--- src/rtl/alu_mul_seq.sv ---
// Shift-add 32x32 multiply sequencer that borrows the execute-stage ALU while busy.
// Define MUL_SIGNED_EN to add the mult_signed port and the signed MULT path.
module alu_mul_seq #(
  parameter int WIDTH = 32,
  parameter int CNT_W = 5
) (
  input  logic             clk,
  input  logic             rst_n,
  input  logic             start,
  input  logic [WIDTH-1:0] op_a,
  input  logic [WIDTH-1:0] op_b,
`ifdef MUL_SIGNED_EN
  input  logic             mult_signed,
`endif
  output logic [WIDTH-1:0] alu_a,
  output logic [WIDTH-1:0] alu_b,
  output logic             alu_s0,
  output logic             alu_s1,
  output logic             alu_s2,
  input  logic [WIDTH-1:0] alu_res,
  input  logic             alu_cout_add,
  output logic             busy,
  output logic             done,
  output logic [WIDTH-1:0] product_hi,
  output logic [WIDTH-1:0] product_lo
);

  localparam logic [2:0] IDLE  = 3'd0;
  localparam logic [2:0] CALC  = 3'd1;
  localparam logic [2:0] DONE  = 3'd2;
  localparam logic [2:0] SEL_AND = 3'b000;
  localparam logic [2:0] SEL_ADD = 3'b010;
`ifdef MUL_SIGNED_EN
  localparam logic [2:0] NEGA  = 3'd3;
  localparam logic [2:0] NEGB  = 3'd4;
  localparam logic [2:0] FIXLO = 3'd5;
  localparam logic [2:0] FIXHI = 3'd6;
  localparam logic [2:0] SEL_SUB = 3'b100;
  localparam logic [2:0] SEL_NOR = 3'b111;
`endif

  logic [2:0]       state;
  logic [WIDTH-1:0] mcand, hi, lo;
  logic [CNT_W-1:0] cnt;
  logic [2:0]       sel;
`ifdef MUL_SIGNED_EN
  logic             sgn_mode, sign_a, sign_b, lo_zero;
`endif

  assign product_hi = hi;
  assign product_lo = lo;
  assign {alu_s0, alu_s1, alu_s2} = sel;

  always_comb begin
    alu_a = '0;
    alu_b = '0;
    sel   = SEL_AND;
    case (state)
      CALC: begin
        alu_a = hi;
        alu_b = mcand;
        sel   = SEL_ADD;
      end
`ifdef MUL_SIGNED_EN
      NEGA: begin
        alu_b = mcand;
        sel   = SEL_SUB;
      end
      NEGB, FIXLO: begin
        alu_b = lo;
        sel   = SEL_SUB;
      end
      // 64-bit negate: hi gets -hi when the low word borrowed nothing, else ~hi
      FIXHI: begin
        alu_b = hi;
        if (lo_zero) begin
          sel = SEL_SUB;
        end else begin
          alu_a = hi;
          sel   = SEL_NOR;
        end
      end
`endif
      default: ;
    endcase
  end

  always_ff @(posedge clk or negedge rst_n) begin
    if (!rst_n) begin
      state <= IDLE;
      mcand <= '0;
      hi    <= '0;
      lo    <= '0;
      cnt   <= '0;
      busy  <= 1'b0;
      done  <= 1'b0;
`ifdef MUL_SIGNED_EN
      sgn_mode <= 1'b0;
      sign_a   <= 1'b0;
      sign_b   <= 1'b0;
      lo_zero  <= 1'b0;
`endif
    end else begin
      done <= 1'b0;
      case (state)
        // The done-pulse cycle is seen as DONE from outside, so a start there is dropped.
        IDLE: if (start && !done) begin
          mcand <= op_a;
          lo    <= op_b;
          hi    <= '0;
          cnt   <= '0;
          busy  <= 1'b1;
`ifdef MUL_SIGNED_EN
          sgn_mode <= mult_signed;
          state    <= mult_signed ? NEGA : CALC;
`else
          state <= CALC;
`endif
        end
        CALC: begin
          if (lo[0]) begin
            hi <= {alu_cout_add, alu_res[WIDTH-1:1]};
            lo <= {alu_res[0], lo[WIDTH-1:1]};
          end else begin
            hi <= {1'b0, hi[WIDTH-1:1]};
            lo <= {hi[0], lo[WIDTH-1:1]};
          end
          cnt <= cnt + CNT_W'(1);
          if (cnt == CNT_W'(WIDTH-1)) begin
`ifdef MUL_SIGNED_EN
            state <= sgn_mode ? FIXLO : DONE;
`else
            state <= DONE;
`endif
          end
        end
        DONE: begin
          done  <= 1'b1;
          busy  <= 1'b0;
          state <= IDLE;
        end
`ifdef MUL_SIGNED_EN
        NEGA: begin
          sign_a <= mcand[WIDTH-1];
          if (mcand[WIDTH-1]) mcand <= alu_res;
          state <= NEGB;
        end
        NEGB: begin
          sign_b <= lo[WIDTH-1];
          if (lo[WIDTH-1]) lo <= alu_res;
          state <= CALC;
        end
        FIXLO: begin
          if (sign_a ^ sign_b) lo <= alu_res;
          lo_zero <= (lo == '0);
          state   <= FIXHI;
        end
        FIXHI: begin
          if (sign_a ^ sign_b) hi <= alu_res;
          state <= DONE;
        end
`endif
        default: state <= IDLE;
      endcase
    end
  end

endmodule

--- config.mk ---
export PLATFORM = ihp-sg13g2
export DESIGN_NAME = alu_mul_seq
export DESIGN_NICKNAME = d
export VERILOG_FILES = /design/src/rtl/alu_mul_seq.sv
export SDC_FILE = /design/constraint.sdc
export NUM_CORES = 1
export LEC_CHECK = 0
export BUFFER_PORTS_ARGS = -buffer_cell sg13g2_buf_2
export CORE_AREA = 18 18 143 176
export CTS_CLUSTER_DIAMETER = 80
export DETAILED_ROUTE_END_ITERATION = 10
export DIE_AREA = 0 0 161 194
export HOLD_SLACK_MARGIN = 0.08
export PLACE_DENSITY_LB_ADDON = 0.3
export SYNTH_ARGS = -nofsm -noshare
export SYNTH_HDL_FRONTEND = slang
export SYNTH_SLANG_ARGS = --single-unit
export TNS_END_PERCENT = 20
--- constraint.sdc ---
create_clock -name clk -period 1 [get_ports clk]
set_input_delay 0.15 -clock clk [delete_from_list [all_inputs] [get_ports clk]]
set_output_delay 0.15 -clock clk [all_outputs]
set_load 0.05 [all_outputs]
# --- Yosys cells after proc, flatten, opt, wreduce, memory -nomap -nowiden ---
# Cells that the tools add are included.
totals:
  reg_bits: 106
  inputBits: 100
  output_inout_bits: 133
  word_cells: 39
classes:
  addsub: 1
  n_eq_ne: 5
  n_mux: 17
  reduce_logical: 9
ops:
  columns: ["operator", "n"]
  rows:
  - ["$mux 32", 6]
  - ["$pmux 32 s2", 2]
  - ["$pmux 5 s2", 1]
  - ["$reduce_and 2->1", 4]
  - ["$mux 3", 2]
  - ["$pmux 3 s2", 1]
  - ["$add 5x1->5 const B", 1]
  - ["$eq 5x5->1 const B", 1]
  - ["$mux 5", 1]
  - ["$ne 2x2->1 const B", 2]
  - ["$reduce_bool 2->1", 2]
  - ["$eq 3x1->1 const B", 1]
  - ["$eq 3x2->1 const B", 1]
  - ["$logic_not 3->1", 1]
  - ["$mux 1", 2]
  - ["$mux 2", 1]
  - ["$pmux 1 s2", 1]
  - ["$logic_and 1x1->1", 1]
  - ["$logic_not 1->1", 1]

# --- Depth between registers and ports, before layout ---
logic_depth:
  depth_word: 4
  mapped_depth: 6
  depth_no_buf: 6

# --- Least setup slack after synthesis ---
# No wires, ideal clock.
synth_path:
  kind: "register to output"
  start: "register state[0]"
  end: "output alu_a[16]"
  t_arrival_ns: 0.823
  slack_ns: 0.027
  path_stages_with_launch: 7
  path_buffers: 3
  path_cell_list: "dfrbpq_1 buf_2 nand2_2 inv_4 buf_8 buf_4 and2_1"
synth_between:
  elab_chain_cells: 2
synth_lines:
  columns: ["item", "line", "rtl"]
  rows:
  - ["start: declaration", "42", "logic [2:0] state;"]
  - ["start signal: assignment", "90", "state <= IDLE;"]
  - ["start signal: assignment", "117", "state <= CALC;"]
  - ["start signal: assignment", "133", "state <= DONE;"]
  - ["$eq 3x1->1", "58", "case (state)"]
  - ["$mux 32", "58", null]
  - ["end: declaration", "15", "output logic [WIDTH-1:0] alu_a,"]
# Every way passes these cells.

# --- Final worst setup path ---
layout_path:
  start: "register state[1]"
  end: "output alu_a[14]"
# The elaborated chain is that of the path after synthesis.

==> metrics <==
DRT Metal2 WL=16710 um; Worst Hold Class=input port to flip-flop; area leader, netlist=dfrbpq_1; number of antenna diodes=0; Vias=5681; FILL cells=607; Reg-to-Reg Start=state[1]; combinational family with the most area after synthesis=simple AND/OR/NAND/NOR gates; die outline width=161 um; Total Power=0.03021 W; H-tree lvl count=4; FF-to-FF End=product_lo[9]; Worst Path Arrival=1.04 ns; RSZ-0062 raised after global routing=true; Cells on Worst Hold Path=3; Synth top area share=0.5427; CP max stage delay=0.18 ns; initial antenna violation count=0; area of the core=19270 um^2; Synth Warn #=1; largest net degree at the start of global routing=17; clk buf depth=2; Worst EP required=0.85 ns; Worst Slack Setup Final=-0.1921 ns; Slew @ Worst Pin=0.2832 ns; share of post-route cells with drive strength above 1=0.3653; Final Routed Wirelength=29360 um; sequential area share after synthesis=0.5427; Rel. slew slack=0.8870; critical path type=flip-flop to output pin; mean post-synth cell area=17.62 um^2; Synth Register Bits=105; P_leak=422.0 nW; GRT Util Overall=0.1215; Post-DRT Antenna Nets=0; worst-skew pair later-pin latency=0.30 ns; Final Setup Violations=66; die height=194 um; FP Rows=41; Clock Skews=0.008451 ns; worst hold-check slack=0.08425 ns; mux contribution to synthesized area=0.06699; DP Wirelength=19110 um; first-pass GRT wire length=42080 um; CP endpoint kind=output pin; gp weighted congestion=0.5828; number of global-route vias before repair=5382; minimum clock period=1.192 ns; first-pass iteration count of the detailed router=5; initial drt markers=511; Metal4 Wirelength=1785 um; most common cell in the netlist=dfrbpq_1; Initial Util=0.4920; Remaining Overflow, GRT=0; Crit-path slowest cell=dfrbpq_2; Compound-Gate Fraction of Synth Area=0.1358; CTS buffer count=17; Clock transition at path regs=0.03 ns; Final Hold Viols=0; Synth top cells by count=dfrbpq_1 (105), and2_1 (67), a21oi_1 (63), o21ai_1 (37), nand2_1 (36); TAP cells=0; max cap viols=0; Area Growth Syn to Fin=68.15%; drc violations=0; power density cells=1895 nW/um^2; FF-to-FF path depth=8; crit share post-route=1.192; clk root buf=buf_8; Hold EP=product_hi[13]; max-fanout violation count=1; Netlist cell types=25; Synth Flop Type=dfrbpq_1; R2R Setup Slk=0 ns; Synth area leaders=dfrbpq_1 (54%), mux2_1 (6.7%), and2_1 (6.4%), a21oi_1 (6.0%), a22oi_1 (4.0%); xor/xnor share of the synthesized area=0; max-slew violations=0; synthesized cell area=9480 um^2; Worst path most repeated cell=buf_8; Fmax=838.9 MHz; Synth Instances=538; post-DR wirelength/cell=30.91 um; Metal3 Routed Length=10820 um; failing checks=max-fanout violations, negative setup slack; CTS tree=done; area fraction in and, or, nand and nor cells after synthesis=0.1644; Die ar.=31230 um^2; Critical Path Start Type=flip-flop; status=complete, but fails checks; io pins=233; CTS sink count=105; sequence of cells on the critical path=inv_2 -> nand2_2 -> inv_4 -> buf_16 -> buf_8 -> and2_2 -> buf_8; DR vias/cell=5.980; final core occ=0.8274; IO Port Bufs=230; hold_sp=alu_res[14]; final layout net count=1045; VDD IR max=67960 uV; worst-path fanout max=7
-- routing by layer --
metal / track usage / share of wire / up-vias
Metal4: 0.002683 / 0.061 / 8
Metal2: 0.3537 / 0.57 / 2688
Metal5: 0 / 0.0014 / -
Metal3: 0.1567 / 0.37 / 260
Metal1: - / - / 2725
-- worst max path at each step --
stage	from	to	slack [ns]	cells past startpoint
floorplan	state[0]	alu_a[16]	0.03	6
global placement	start	mcand[4]	0.03	6
detailed placement	start	product_hi[18]	-0.08	8
CTS	state[1]	alu_a[19]	-0.19	7
global route	state[1]	alu_a[12]	-0.26	7
finish	state[1]	alu_a[14]	-0.19	7
-- flip-flops by register name (all words and copies together), names as in the netlist --
name / count
busy: 1
cnt: 5
done: 1
mcand: 32
product_hi: 32
product_lo: 32
state: 2
-- logic make-up after synthesis --
logic type	Yosys count
flops	105
simple gates	178
buf+inv	84
compound gates	135
other cells	1
mux	35
-- placed cells by master, fill, tap and decap left out --
cell type / count
a21oi_1: 62
a21oi_2: 1
a22oi_1: 35
and2_1: 45
and2_2: 22
and4_1: 1
buf_1: 53
buf_16: 27
buf_2: 183
buf_4: 12
buf_8: 94
dfrbpq_1: 102
dfrbpq_2: 3
dlygate4sd3_1: 82
inv_1: 42
inv_2: 1
inv_4: 1
mux2_1: 35
nand2_1: 35
nand2_2: 2
nand2b_1: 1
nand3_1: 34
nand3b_1: 1
nand4_1: 1
nor2_1: 4
nor2b_1: 31
nor2b_2: 1
o21ai_1: 37
tielo: 2
-- where the power goes --
part	internal, W	switching [W]
registers	0.00851	0.00111
logic	0.00791	0.00901
clock network	0.00242	0.00125
total	0.0188	0.0114
-- what timing repair did --
action                                  4_1_cts  5_1_grt
resized for setup                           165       64
hold endpoints to repair                     82        0
hold buffers                                 82        0
pin swaps                                     4        0
endpoints found under the setup margin       84      157
setup buffers                                 5        2
-- metrics by stage --
step	std cells	cell area, um^2	setup slack (ns)	TNS (ns)
finish	950	15940	-0.1921	-10.77
global route	950	15940	-0.2632	-16.93
CTS	948	15510	-0.1920	-10.95
detailed placement	837	12130	-0.08180	-0.7938
global placement	834	12100	0.02861	0
floorplan	539	9488	0.02666	0
-- cell type report --
type	count	area [um^2]	area share
flip-flops and latches	105	5149	0.3230
clock buffers	17	749.3	0.04701
clock inverters	7	38.10	0.002390
multi-input cells	348	3531	0.2215
inverters	37	208.7	0.01309
repair buffers	434	6251	0.3921
tie cells	2	14.52	0.0009105
-- worst max-delay path, delay by kind of cell, from the launching register on --
family	cells	cell delay, ns
buf+inv	5	0.38
flops	1	0.18
simple gates	2	0.17
Note: power is estimated with default switching activity, not from simulation.
